<file path="config.mk">
export PLATFORM = ihp-sg13g2
export DESIGN_NAME = d_bus_wb_master
export DESIGN_NICKNAME = d
export VERILOG_FILES = /design/src/rtl/d_bus_wb_pkg.sv /design/src/rtl/d_bus_lane_steer.sv /design/src/rtl/d_bus_wb_master.sv
export SDC_FILE = /design/constraint.sdc
export NUM_CORES = 1
export LEC_CHECK = 0
export BUFFER_PORTS_ARGS = -buffer_cell sg13g2_buf_2
export CORE_MARGIN = 18
export CORE_UTILIZATION = 31
export CTS_CLUSTER_DIAMETER = 40
export DETAILED_ROUTE_END_ITERATION = 6
export MAX_ROUTING_LAYER = Metal4
export PLACE_DENSITY = 0.61
export SETUP_SLACK_MARGIN = 0.2
export SLEW_MARGIN = 10
export SYNTH_ARGS = -nofsm -noshare
export SYNTH_HDL_FRONTEND = slang
export SYNTH_SLANG_ARGS = --single-unit
</file>
<file path="constraint.sdc">
create_clock -name clk_i -period 4.85 [get_ports clk_i]
set_clock_uncertainty 0.05 [all_clocks]
set_input_delay 0.97 -clock clk_i [delete_from_list [all_inputs] [get_ports clk_i]]
set_output_delay 0.97 -clock clk_i [all_outputs]
set_load 0.02 [all_outputs]
</file>
<file path="src/rtl/d_bus_wb_pkg.sv">
// Shared types and constants for the core-to-Wishbone data master.
package d_bus_wb_pkg;

  typedef enum logic [1:0] {
    ST_IDLE  = 2'd0,
    ST_BUS   = 2'd1,
    ST_RETRY = 2'd2,
    ST_DONE  = 2'd3
  } state_e;

  typedef enum logic [1:0] {
    HW_SWP   = 2'b00,
    HW_UHALF = 2'b01,
    HW_SBYTE = 2'b10,
    HW_SHALF = 2'b11
  } hw_type_e;

  typedef struct packed {
    logic     rw;
    logic     bw;
    logic     hw_xfer;
    hw_type_e hw_type;
  } access_attr_t;

  localparam logic [3:0] SEL_WORD    = 4'b1111;
  localparam logic [3:0] SEL_HALF_LO = 4'b0011;
  localparam logic [3:0] SEL_HALF_HI = 4'b1100;
  localparam logic [3:0] SEL_BYTE0   = 4'b0001;

endpackage

</file>
<file path="src/rtl/d_bus_lane_steer.sv">
// Combinational byte-lane steering: selects, replicated write data, extended read data.
module d_bus_lane_steer
  import d_bus_wb_pkg::*;
#(
  parameter int unsigned DW = 32
) (
  input  logic [$clog2(DW/8)-1:0] addr_lo,
  input  access_attr_t            attr,
  input  logic [31:0]             core_wdata,
  input  logic [DW-1:0]           bus_rdata,
  output logic [DW/8-1:0]         sel_c,
  output logic [DW-1:0]           wdata_c,
  output logic [31:0]             rdata_c,
  output logic                    misaligned_c
);

  logic        is_half;
  logic        is_byte;
  logic        is_signed;
  logic [1:0]  lane;
  logic [3:0]  lane_sel;
  logic [31:0] word_wd;
  logic [31:0] word_rd;
  logic [7:0]  byte_val;
  logic [15:0] half_val;
  logic [63:0] word_dbl;

  // Access kind and 32-bit lane pattern
  always_comb begin
    lane      = addr_lo[1:0];
    is_half   = attr.hw_xfer && (attr.hw_type == HW_UHALF || attr.hw_type == HW_SHALF);
    is_byte   = attr.hw_xfer ? (attr.hw_type == HW_SBYTE || (attr.hw_type == HW_SWP && attr.bw))
                             : attr.bw;
    is_signed = attr.hw_xfer && (attr.hw_type == HW_SBYTE || attr.hw_type == HW_SHALF);
    misaligned_c = is_half && addr_lo[0];

    lane_sel = SEL_WORD;
    word_wd  = core_wdata;
    if (is_half) begin
      lane_sel = addr_lo[1] ? SEL_HALF_HI : SEL_HALF_LO;
      word_wd  = {2{core_wdata[15:0]}};
    end else if (is_byte) begin
      lane_sel = SEL_BYTE0 << lane;
      word_wd  = {4{core_wdata[7:0]}};
    end

    byte_val = word_rd[{lane, 3'b000} +: 8];
    half_val = addr_lo[1] ? word_rd[31:16] : word_rd[15:0];
    word_dbl = {word_rd, word_rd};
    if (is_half)
      rdata_c = is_signed ? {{16{half_val[15]}}, half_val} : {16'h0000, half_val};
    else if (is_byte)
      rdata_c = is_signed ? {{24{byte_val[7]}}, byte_val} : {24'h000000, byte_val};
    else
      rdata_c = word_dbl[{lane, 3'b000} +: 32];
  end

  // Placement of the 32-bit pattern onto the bus width
  if (DW == 64) begin : g_dw64
    always_comb begin
      sel_c   = addr_lo[2] ? {lane_sel, 4'b0000} : {4'b0000, lane_sel};
      wdata_c = addr_lo[2] ? {word_wd, 32'h0} : {32'h0, word_wd};
      word_rd = addr_lo[2] ? bus_rdata[63:32] : bus_rdata[31:0];
    end
  end else begin : g_dw32
    always_comb begin
      sel_c   = lane_sel;
      wdata_c = word_wd;
      word_rd = bus_rdata;
    end
  end

endmodule

</file>
<file path="src/rtl/d_bus_wb_master.sv">
// Registered Wishbone master for the core data-memory port: retry, timeout, abort, lane steering.
module d_bus_wb_master
  import d_bus_wb_pkg::*;
#(
  parameter int unsigned AW        = 32,
  parameter int unsigned DW        = 32,
  parameter int unsigned RETRY_MAX = 4,
  parameter int unsigned TIMEOUT   = 255
) (
  input  logic            clk_i,
  input  logic            rst_i,
  input  logic [AW-1:0]   in_MEMAccessAddress,
  input  logic            in_MEMAccessRequest,
  input  logic            in_MEMAccessRW,
  input  logic            in_MEMAccessBW,
  input  logic            in_MEMAccessHalfWordTransfer,
  input  logic [1:0]      in_MEMAccessHalfWordType,
  input  logic [31:0]     in_DataCacheBus,
  output logic [31:0]     out_DataCacheBus,
  output logic            out_DataCacheWait,
  output logic            out_DataAbort,
  output logic [AW-1:0]   wb_addr_o,
  output logic [DW-1:0]   wb_data_o,
  input  logic [DW-1:0]   wb_data_i,
  output logic [DW/8-1:0] wb_sel_o,
  output logic            wb_cyc_o,
  output logic            wb_stb_o,
  output logic            wb_we_o,
  input  logic            wb_ack_i,
  input  logic            wb_err_i,
  input  logic            wb_rty_i
);

  localparam int unsigned OB = $clog2(DW/8);
  localparam int unsigned RW = $clog2(RETRY_MAX + 2);
  localparam int unsigned TW = (TIMEOUT < 2) ? 1 : $clog2(TIMEOUT + 1);

  state_e          state_q, state_d;
  access_attr_t    attr_q, attr_d, attr_in, attr_cur;
  logic [OB-1:0]   lo_q, lo_d, lo_cur;
  logic [RW-1:0]   retry_q, retry_d;
  logic [TW-1:0]   tmo_q, tmo_d;
  logic [31:0]     rdata_d;
  logic            abort_d;
  logic [AW-1:0]   addr_d;
  logic [DW-1:0]   wdata_d;
  logic [DW/8-1:0] sel_d;
  logic            cyc_d, stb_d, we_d;
  logic            tmo_hit;
  logic [DW/8-1:0] sel_c;
  logic [DW-1:0]   wdata_c;
  logic [31:0]     rdata_c;
  logic            misaligned_c;

  // Steering sees live core attributes while idle, latched ones during the access
  always_comb begin
    attr_in.rw      = in_MEMAccessRW;
    attr_in.bw      = in_MEMAccessBW;
    attr_in.hw_xfer = in_MEMAccessHalfWordTransfer;
    attr_in.hw_type = hw_type_e'(in_MEMAccessHalfWordType);
    attr_cur        = (state_q == ST_IDLE) ? attr_in : attr_q;
    lo_cur          = (state_q == ST_IDLE) ? in_MEMAccessAddress[OB-1:0] : lo_q;
  end

  d_bus_lane_steer #(.DW(DW)) u_steer (
    .addr_lo      (lo_cur),
    .attr         (attr_cur),
    .core_wdata   (in_DataCacheBus),
    .bus_rdata    (wb_data_i),
    .sel_c        (sel_c),
    .wdata_c      (wdata_c),
    .rdata_c      (rdata_c),
    .misaligned_c (misaligned_c)
  );

  assign out_DataCacheWait = in_MEMAccessRequest && (state_q != ST_DONE);
  assign tmo_hit = (TIMEOUT != 0) && ((32'(tmo_q) + 32'd1) >= TIMEOUT);

  // Next state and next register values
  always_comb begin
    state_d = state_q;
    attr_d  = attr_q;
    lo_d    = lo_q;
    retry_d = retry_q;
    tmo_d   = tmo_q;
    rdata_d = out_DataCacheBus;
    abort_d = out_DataAbort;
    addr_d  = wb_addr_o;
    wdata_d = wb_data_o;
    sel_d   = wb_sel_o;
    cyc_d   = wb_cyc_o;
    stb_d   = wb_stb_o;
    we_d    = wb_we_o;

    case (state_q)
      ST_IDLE: begin
        if (in_MEMAccessRequest) begin
          attr_d  = attr_in;
          lo_d    = in_MEMAccessAddress[OB-1:0];
          retry_d = '0;
          tmo_d   = '0;
          if (misaligned_c) begin
            state_d = ST_DONE;
            abort_d = 1'b1;
            rdata_d = 32'h0;
          end else begin
            state_d = ST_BUS;
            cyc_d   = 1'b1;
            stb_d   = 1'b1;
            we_d    = ~in_MEMAccessRW;
            addr_d  = {in_MEMAccessAddress[AW-1:OB], OB'(0)};
            sel_d   = sel_c;
            wdata_d = wdata_c;
          end
        end
      end
      ST_BUS: begin
        if (wb_err_i) begin
          state_d = ST_DONE;
          cyc_d   = 1'b0;
          stb_d   = 1'b0;
          abort_d = 1'b1;
          rdata_d = 32'h0;
        end else if (wb_ack_i) begin
          state_d = ST_DONE;
          cyc_d   = 1'b0;
          stb_d   = 1'b0;
          abort_d = 1'b0;
          rdata_d = attr_q.rw ? rdata_c : 32'h0;
        end else if (wb_rty_i) begin
          state_d = ST_RETRY;
          stb_d   = 1'b0;
          retry_d = (retry_q == '1) ? retry_q : retry_q + RW'(1);
        end else if (tmo_hit) begin
          state_d = ST_DONE;
          cyc_d   = 1'b0;
          stb_d   = 1'b0;
          abort_d = 1'b1;
          rdata_d = 32'h0;
        end else begin
          tmo_d = (tmo_q == '1) ? tmo_q : tmo_q + TW'(1);
        end
      end
      ST_RETRY: begin
        if (32'(retry_q) <= RETRY_MAX) begin
          state_d = ST_BUS;
          stb_d   = 1'b1;
          tmo_d   = '0;
        end else begin
          state_d = ST_DONE;
          cyc_d   = 1'b0;
          abort_d = 1'b1;
          rdata_d = 32'h0;
        end
      end
      ST_DONE: state_d = ST_IDLE;
      default: state_d = ST_IDLE;
    endcase
  end

  // State and output registers; reset drops the bus cycle immediately
  always_ff @(posedge clk_i or posedge rst_i) begin
    if (rst_i) begin
      state_q          <= ST_IDLE;
      attr_q           <= '0;
      lo_q             <= '0;
      retry_q          <= '0;
      tmo_q            <= '0;
      out_DataCacheBus <= '0;
      out_DataAbort    <= 1'b0;
      wb_addr_o        <= '0;
      wb_data_o        <= '0;
      wb_sel_o         <= '0;
      wb_cyc_o         <= 1'b0;
      wb_stb_o         <= 1'b0;
      wb_we_o          <= 1'b0;
    end else begin
      state_q          <= state_d;
      attr_q           <= attr_d;
      lo_q             <= lo_d;
      retry_q          <= retry_d;
      tmo_q            <= tmo_d;
      out_DataCacheBus <= rdata_d;
      out_DataAbort    <= abort_d;
      wb_addr_o        <= addr_d;
      wb_data_o        <= wdata_d;
      wb_sel_o         <= sel_d;
      wb_cyc_o         <= cyc_d;
      wb_stb_o         <= stb_d;
      wb_we_o          <= we_d;
    end
  end

endmodule

</file>
==> results.yml, run 1 <==
floorplan:
  die_x_um: 234
  die-height_um: 234
  start_util_pct: 31.3
  placementRows: 52
  design.core.area_mm2: 0.0390
  tapCellCount: 0
  ios: 212
  die-area_mm2: 0.0550
route:
  avgViaCountPerCell: 6.08
  detail-route-antenna-nets: 0
  via_count: 5336
  drt_first_pass_iters: 4
  drc_errors: 0
  drt_iter0_markers: 242
  drt-wirelength-per-cell_um: 33.2
  wirelength_um: 29100
final_layout:
  multi_input_area_mm2: 0.00537
  antenna_cells: 0
  register_area_mm2: 0.00598
  syn_to_final_growth_pct: 25.7
  post-route-cell-area_mm2: 0.0154
  final_cell_mix: "buf_2, dfrbpq_1, mux2_1"
  n_fill_cell: 2445
  post-route-util_pct: 39.4
  fin_cells: 878
  layout_commonest_cell: "buf_2"
  fin_nets: 981
  drive_above_1_share_pct: 30.1
timing:
  max_freq_mhz: 420
  rsz0062_at_grt: "no"
  finalMaxSlewViolations: 0
  setup_violations: 0
  finalSetupTns_ns: 0
  min_period_ns: 2.38
  layout_setup_ws_ns: 2.47
  timing.hold.ws_ns: 0.228
  drv_fanout: 1
  tightestPinTransition_ns: 0.611
  period_share_pct: 49.0
  hold_viol: 0
  maxSlewHeadroom_pct: 75.6
synthesis:
  synth_comb_area_leader: "multiplexers"
  synth.area.top_cells: "dfrbpq_1, mux2_1, mux4_1, nand2_1, buf_8"
  synth_top_area_cell: "dfrbpq_1"
  netlist_area_mm2: 0.0122
  synthXorXnorAreaFrac_pct: 0.357
  synth_compound_area_share_pct: 6.79
  yosysUniqueCellTypes: 31
  synth_seq_area_share_pct: 48.9
  synthSimpleGateAreaFrac_pct: 14.3
  synth_top_cell_area_share_pct: 48.9
  syn_avg_cell_area_um2: 20.4
  synthMuxAreaShare_pct: 22.5
  synth_seq_cells: 122
  ys_warn_count: 1
  synthCells: 598
run:
  maxCapViolCount: 0
power:
  vdd_drop_max_mv: 3.97
  power_leakage_nw: 1580
  power_mw: 5.39
  power_density_mw_per_mm2: 351
run_status:
  status: "complete, but fails checks"
  violations: "fanout limit"
critical_path:
  path_class: "in -> reg"
  r2r-start: "state_q[1]"
  cp.arrival_ns: 2.57
  max_stage_delay_ns: 0.24
  cp.required_ns: 5.05
  slowest_stage: "buf_1"
  cp-end-kind: "register"
  crit_start: "in_MEMAccessAddress[1]"
  startpoint_type: "primary input"
  path_max_fanout: 8
  cpMostUsedCell: "buf_1"
  timing.critical_path.cells: "buf_2 -> mux2_1 -> buf_1 -> buf_1 -> buf_1 -> buf_1 -> mux2_1 -> mux2_1 -> a21o_1"
  r2r_cells: 8
placement:
  pre_cts_ws_ns: 2.09
  gp_congestion: 0.640
  post-place-cells: 823
  portBuffers: 209
  hpwl_um: 23300
  postPlaceCellArea_mm2: 0.0138
worst_hold_path:
  hp-class: "reg -> reg"
  min_from: "wb_sel_o[2]"
  min_path_cells: 2
clock_tree:
  cts_root_buf: "buf_8"
  holdBufCountCts: 0
  clk_latency_ns: 0.36
  cts_buffer_depth: 3
  cts_sinks: 122
  clkSlewWorstSetupHoldPaths_ns: 0.02
  cts_setup_buffers: 0
  tritoncts: "done"
  numCtsBuffers: 49
  cts.htree.levels: 5
  post_cts_resized: 0
global_route:
  grt_pass1_vias: 5769
  grt_max_degree: 17
  overflow: 0
  grt_pass1_wl_um: 42600
  track_usage_pct: 9.50
  grt_antenna_before_repair: 0
-- cells in the mapped netlist --
cell / instances
or3_1: 2
a22oi_1: 5
and3_1: 10
nand3_1: 24
mux2_2: 2
inv_1: 15
a221oi_1: 1
and4_1: 2
nand2_1: 67
mux4_1: 25
buf_2: 10
nor2_1: 11
nor3_2: 2
or2_1: 5
buf_8: 16
a21o_1: 12
xnor2_1: 3
buf_4: 18
nor2b_1: 13
mux2_1: 97
a21oi_1: 26
and2_1: 6
tielo: 1
nor2_2: 2
nor3_1: 12
o21ai_1: 41
nor4_1: 2
nand2b_1: 30
dfrbpq_1: 122
nand4_1: 10
buf_1: 6
-- worst paths after layout --
kind	endpoint	slack, ns
setup / recovery	out_DataCacheBus[3]	2.47
hold / removal	wb_sel_o[2]	0.23
setup reg to reg	wb_addr_o[12]	2.64
hold reg to reg	wb_sel_o[2]	0.23
max in group asynchronous	wb_addr_o[12]	3.07
min in group asynchronous	wb_addr_o[4]	0.92
-- sequential cells by signal, indices dropped and copies added (netlist names) --
register,cells
wb_sel_o,4
wb_stb_o,1
lo_q,2
out_DataAbort,1
wb_we_o,1
out_DataCacheBus,32
tmo_q,8
wb_cyc_o,1
wb_addr_o,30
retry_q,3
state_q,2
attr_q,5
wb_data_o,32
-- report_power, final --
group          switching, mW  internal (mW)  total (mW)
sequential             0.150           1.95        2.10
clock                  0.392          0.979        1.37
combinational          0.930          0.992        1.92
-- kinds of logic after synthesis --
group                     after synthesis
AOI/OAI and AO/OA                      85
xor gates and xnor gates                3
buffers and inverters                  65
DFF                                   122
muxes                                 124
other                                   1
and+or+nand+nor                       198
-- cell type report --
cell class | instances | area share [%]
flip-flops and latches | 122 | 38.9
multi-input cells | 410 | 35.0
repair buffers | 274 | 15.4
clock buffers | 49 | 9.80
inverters | 15 | 0.532
clock inverters | 6 | 0.213
tie cells | 2 | 0.0946
-- worst max-delay path: cells and delay by family --
kind	cells	cell delay (ns)
buffers and inverters	5	0.99
muxes	3	0.50
AOI/OAI and AO/OA	1	0.11
-- per-layer routing --
metal,vias up,GRT usage (%),wire length (um)
Metal5,-,-,0
Metal3,63,11.6,13400
Metal2,2482,16.3,15300
Metal1,2791,-,-
Metal4,0,0,381
Note: power is estimated with default switching activity, not from simulation.
==> inputs of run 2 (changes only) <==
--- a/config.mk
+++ b/config.mk
@@ -11,7 +11,7 @@
 export CTS_CLUSTER_DIAMETER = 40
 export DETAILED_ROUTE_END_ITERATION = 6
 export MAX_ROUTING_LAYER = Metal4
-export PLACE_DENSITY = 0.61
+export PLACE_DENSITY = 0.63
 export SETUP_SLACK_MARGIN = 0.2
 export SLEW_MARGIN = 10
 export SYNTH_ARGS = -nofsm -noshare
==> constraint.sdc (replaced) <==
create_clock -name clk_i -period 2 [get_ports clk_i]
set_clock_uncertainty 0.05 [all_clocks]
set_input_delay 0.4 -clock clk_i [delete_from_list [all_inputs] [get_ports clk_i]]
set_output_delay 0.4 -clock clk_i [all_outputs]
set_load 0.02 [all_outputs]
==> run 2 against run 1 <==
Compared with the run above:
- the run still ends with fanout limit unresolved
- die area stayed put
- critical path type is now reg -> reg
- first-iteration DRC count is 16% lower
- final area grew 1.2%
- wire length grew 0.61%
- non-clock buffer count increased by 17
- combinational power up 150%
- final cell count rose by 1.9%
- flip-flop and latch count did not move
- via count grew 1.7%
- sequential share of layout area fell by 0.48 points
- worst setup slack worse by 2.1 ns
==> results.yml, run 2 (synthesized netlist as in run 1, its figures left out) <==
run_status:
  status: "complete, but fails checks"
  violations: "fanout limit"
worst_hold_path:
  min_from: "in_MEMAccessRW"
  min_path_cells: 2
  whs_endpoint: "wb_we_o"
  hp-class: "in -> reg"
global_route:
  grt_pass1_wl_um: 42700
  grt_pass1_vias: 5776
  grt_max_degree: 17
  grt_antenna_before_repair: 0
  overflow: 0
  track_usage_pct: 9.57
timing:
  finalSetupTns_ns: 0
  max_freq_mhz: 599
  period_share_pct: 83.5
  rsz0062_at_grt: "no"
  min_period_ns: 1.67
  maxSlewHeadroom_pct: 86.4
  finalMaxSlewViolations: 0
  tightestPinTransition_ns: 0.342
  hold_viol: 0
  setup_violations: 0
  drv_fanout: 1
final_layout:
  syn_to_final_growth_pct: 27.3
  post-route-cell-area_mm2: 0.0155
  n_fill_cell: 2400
  drive_above_1_share_pct: 31.4
  antenna_cells: 0
  fin_nets: 998
  final_cell_mix: "buf_2, dfrbpq_1, mux2_1"
  largest_registers: "out_DataCacheBus: 32 flops, wb_data_o: 32 flops, wb_addr_o: 30 flops"
  layout_commonest_cell: "buf_2"
power:
  power_leakage_nw: 1580
  power_density_mw_per_mm2: 846
  vdd_drop_max_mv: 12.3
clock_tree:
  tritoncts: "done"
  clkSlewWorstSetupHoldPaths_ns: 0.02
  holdBufCountCts: 0
  clk_latency_ns: 0.37
  cts_buffer_depth: 3
  cts_sinks: 122
  numCtsBuffers: 49
  cts_root_buf: "buf_8"
  cts.htree.levels: 5
route:
  drt-wirelength-per-cell_um: 32.7
  drc_errors: 0
  drt_iter0_markers: 203
  via_count: 5429
  avgViaCountPerCell: 6.07
  detail-route-antenna-nets: 0
  drt_first_pass_iters: 4
  wirelength_um: 29300
placement:
  postPlaceCellArea_mm2: 0.0140
  hpwl_um: 23800
  portBuffers: 209
  gp_congestion: 0.633
critical_path:
  crit_start: "state_q[1]"
  r2r-start: "state_q[1]"
  path_class: "reg -> reg"
  cp.required_ns: 2.19
  cp-end-kind: "register"
  path_max_fanout: 8
  cp.arrival_ns: 1.86
  startpoint_type: "register"
  r2r_slack_ns: 0.33
  rr_endpoint: "wb_data_o[28]"
  r2r_cells: 9
run:
  maxCapViolCount: 0
floorplan:
  start_util_pct: 31.3
  die-area_mm2: 0.0550
  design.core.area_mm2: 0.0390
  placementRows: 52
  die-height_um: 234
  die_x_um: 234
  tapCellCount: 0
  ios: 212
==> run 2: cell count changes in the layout (fill, tap and decap cells not counted), sizes merged <==
cell / delta
buf: +17
==> run 2: area by class of cell <==
type                    instances  area [um2]  area share, %
clock inverters                 6        32.7          0.210
repair buffers                291        2550           16.4
tie cells                       2        14.5         0.0934
multi-input cells             410        5380           34.6
flip-flops and latches        122        5980           38.5
clock buffers                  49        1500           9.68
inverters                      15        83.5          0.537
==> run 2: worst max-delay path by stage <==
stage                      endpoint  slack, ns
5_1_grt        out_DataCacheBus[15]       0.20
4_1_cts         out_DataCacheBus[3]       0.30
3_5_place_dp    out_DataCacheBus[3]       0.25
6_report              wb_data_o[28]       0.33
2_1_floorplan             attr_q[0]       0.27
3_3_place_gp    out_DataCacheBus[3]       0.27
==> run 2: what timing repair did <==
item,in CTS,in global routing
endpoints found under the hold margin,0,0
setup buffers,0,0
gates resized for setup,0,4
setup endpoints to repair,0,37
==> run 2: metal layers <==
metal / wire [um] / GRT usage (%) / up-vias / part of all wire [%]
Metal1: - / - / 2837 / -
Metal4: 458 / 0 / 0 / 1.6
Metal5: 0 / - / - / 0
Metal3: 13100 / 11.3 / 60 / 45
Metal2: 15800 / 17.0 / 2532 / 54
==> run 2: where the power goes <==
part           switching [mW]  internal (mW)
clock network           0.937           2.37
registers               0.357           4.72
logic                    2.29           2.48
total                    3.58           9.57
==> run 2: worst max-delay path, stage by stage (launching register included) <==
cell and delay [ns]:
dfrbpq_1 0.22, nor2_2 0.16, buf_2 0.16, mux2_2 0.23, buf_1 0.13, buf_1 0.12
buf_1 0.15, and3_1 0.11, nor3_1 0.10, o21ai_1 0.09
==> run 2: metrics by stage <==
step | hold WS (ns) | total power [mW] | util, % | cells | worst slack [ns]
after global placement | 0.222 | 9.86 | 35.9 | 840 | 0.269
after detailed placement | 0.227 | 9.90 | 35.9 | 840 | 0.250
after floorplan | 0.220 | 8.74 | - | 599 | 0.272
final | 0.139 | 13.2 | 39.9 | 895 | 0.329
after global routing | 0.0869 | 13.8 | 39.9 | 895 | 0.202
after CTS | 0.128 | 13.3 | 39.9 | 895 | 0.297
==> inputs of run 3 (changes only) <==
==> constraint.sdc (replaced) <==
create_clock -name clk_i -period 1.4 [get_ports clk_i]
set_clock_uncertainty 0.05 [all_clocks]
set_input_delay 0.28 -clock clk_i [delete_from_list [all_inputs] [get_ports clk_i]]
set_output_delay 0.28 -clock clk_i [all_outputs]
set_load 0.02 [all_outputs]
==> run 3 against run 2 <==
Compared with the run above:
- the run still ends with fanout limit unresolved
- utilization is 3.6 points higher
- wire length increased by 3.5%
- final cell count rose by 7.2%
- non-clock buffer count up 64
- global-route usage rose by 0.31 points
- sequential power grew 43%
==> results.yml, run 3 (synthesized netlist as in run 1, its figures left out) <==
critical_path:
  r2r_cells: 8
  cpMostUsedCell: "buf_8"
  r2r_slack_ns: 0.02
  cp.required_ns: 1.59
  crit_start: "state_q[0]"
  cp.arrival_ns: 1.57
  path_max_fanout: 8
  crit_end: "out_DataCacheBus[21]"
  cp-end-kind: "register"
  startpoint_type: "register"
  rr_endpoint: "out_DataCacheBus[21]"
  path_class: "reg -> reg"
  max_stage_delay_ns: 0.18
  timing.critical_path.cells: "nor2_2 -> buf_8 -> mux2_1 -> buf_8 -> mux4_1 -> a22oi_1 -> buf_4 -> nand3_1"
  slowest_stage: "dfrbpq_2"
  r2r-start: "state_q[0]"
final_layout:
  n_fill_cell: 2317
  final_cell_mix: "buf_2, dfrbpq_1, mux2_1"
  multi_input_area_mm2: 0.00553
  register_area_mm2: 0.00598
  post-route-cell-area_mm2: 0.0169
  layout_commonest_cell: "buf_2"
  syn_to_final_growth_pct: 38.7
  largest_registers: "out_DataCacheBus: 32 flops, wb_data_o: 32 flops, wb_addr_o: 30 flops"
  fin_cells: 959
  antenna_cells: 0
  drive_above_1_share_pct: 40.0
  fin_nets: 1062
placement:
  hpwl_um: 23200
  post-place-cells: 870
  pre_cts_ws_ns: -0.0463
  postPlaceCellArea_mm2: 0.0148
  gp_congestion: 0.691
  portBuffers: 209
global_route:
  grt_max_degree: 17
  grt_antenna_before_repair: 0
  grt_pass1_wl_um: 44700
  overflow: 0
  grt_pass1_vias: 6235
  track_usage_pct: 9.87
floorplan:
  start_util_pct: 31.3
  design.core.area_mm2: 0.0390
  die-height_um: 234
  placementRows: 52
  ios: 212
  tapCellCount: 0
  die_x_um: 234
  die-area_mm2: 0.0550
run:
  maxCapViolCount: 0
power:
  power_density_mw_per_mm2: 1200
  vdd_drop_max_mv: 30.2
  power_leakage_nw: 1520
timing:
  rsz0062_at_grt: "yes"
  tightestPinTransition_ns: 0.230
  maxSlewHeadroom_pct: 90.8
  min_period_ns: 1.38
  period_share_pct: 98.5
  layout_setup_ws_ns: 0.0212
  max_freq_mhz: 725
  hold_viol: 0
  drv_fanout: 1
  finalMaxSlewViolations: 0
  setup_violations: 0
clock_tree:
  clk_latency_ns: 0.37
  clkSlewWorstSetupHoldPaths_ns: 0.03
  cts_root_buf: "buf_8"
  cts.htree.levels: 5
  cts_sinks: 122
  tritoncts: "done"
  numCtsBuffers: 49
  cts_buffer_depth: 3
run_status:
  violations: "fanout limit"
  status: "complete, but fails checks"
route:
  avgViaCountPerCell: 5.90
  drt_iter0_markers: 227
  drt-wirelength-per-cell_um: 31.6
  wirelength_um: 30300
  drt_first_pass_iters: 4
  via_count: 5661
  detail-route-antenna-nets: 0
  drc_errors: 0
worst_hold_path:
  hp-class: "in -> reg"
## run 3: cell count changes in the layout (fill, tap and decap cells not counted), sizes merged
cell	delta
buf	+64
## run 3: where the power goes
| group | internal (mW) | switching, mW | total, mW |
|---|---|---|---|
| registers | 6.75 | 0.513 | 7.27 |
| clock network | 3.40 | 1.42 | 4.81 |
| logic | 4.67 | 3.56 | 8.24 |
## run 3: repair_timing
item,4_1_cts,5_1_grt
setup buffers,22,12
pin swaps,14,11
endpoints found under the setup margin,113,114
hold buffers,0,0
gates resized for setup,40,21
## run 3: layout make-up
class,count,area share (%)
Inverter,15,0.514
Sequential cell,122,35.3
Timing Repair Buffer,355,22.3
Multi-Input combinational cell,410,32.7
Clock buffer,49,8.88
Tie cell,2,0.0857
Clock inverter,6,0.193
## run 3: routing by layer
metal	track usage, %	vias to the layer above	wire length [um]
Metal3	11.6	68	13400
Metal4	0	0	503
Metal5	-	-	0
Metal2	17.6	2630	16400
Metal1	-	2963	-
## run 3: how the worst min path moves through the flow
| stage | startpoint | to | slack, ns | cells past startpoint |
|---|---|---|---|---|
| after detailed placement | wb_data_o[26] | wb_data_o[26] | 0.23 | 2 |
| after floorplan | tmo_q[7] | tmo_q[7] | 0.22 | 2 |
| after CTS | in_MEMAccessRW | wb_we_o | 0.02 | 2 |
| after global placement | wb_data_o[1] | wb_data_o[1] | 0.22 | 2 |
| after global routing | in_MEMAccessAddress[15] | wb_addr_o[15] | 0.006 | 2 |
| final | in_MEMAccessRW | wb_we_o | 0.03 | 2 |
## run 3: worst max-delay path: cells and delay by family (launching register included)
family,cells,cell delay [ns]
AND/OR/NAND/NOR,2,0.19
flip-flops,1,0.18
buffers and inverters,3,0.37
multiplexers,2,0.30
AO/OA/AOI/OAI,1,0.15
## run 3: through the flow
step / setup TNS, ns / power (mW) / utilization (%) / hold slack [ns]
CTS: 0 / 20.3 / 42.9 / 0.0167
global placement: -0.0330 / 14.9 / 37.9 / 0.221
finish: 0 / 20.3 / 43.5 / 0.0272
global route: -1.70 / 21.3 / 43.5 / 0.00648
detailed placement: -0.334 / 15.0 / 37.9 / 0.225
floorplan: 0 / 12.9 / - / 0.220
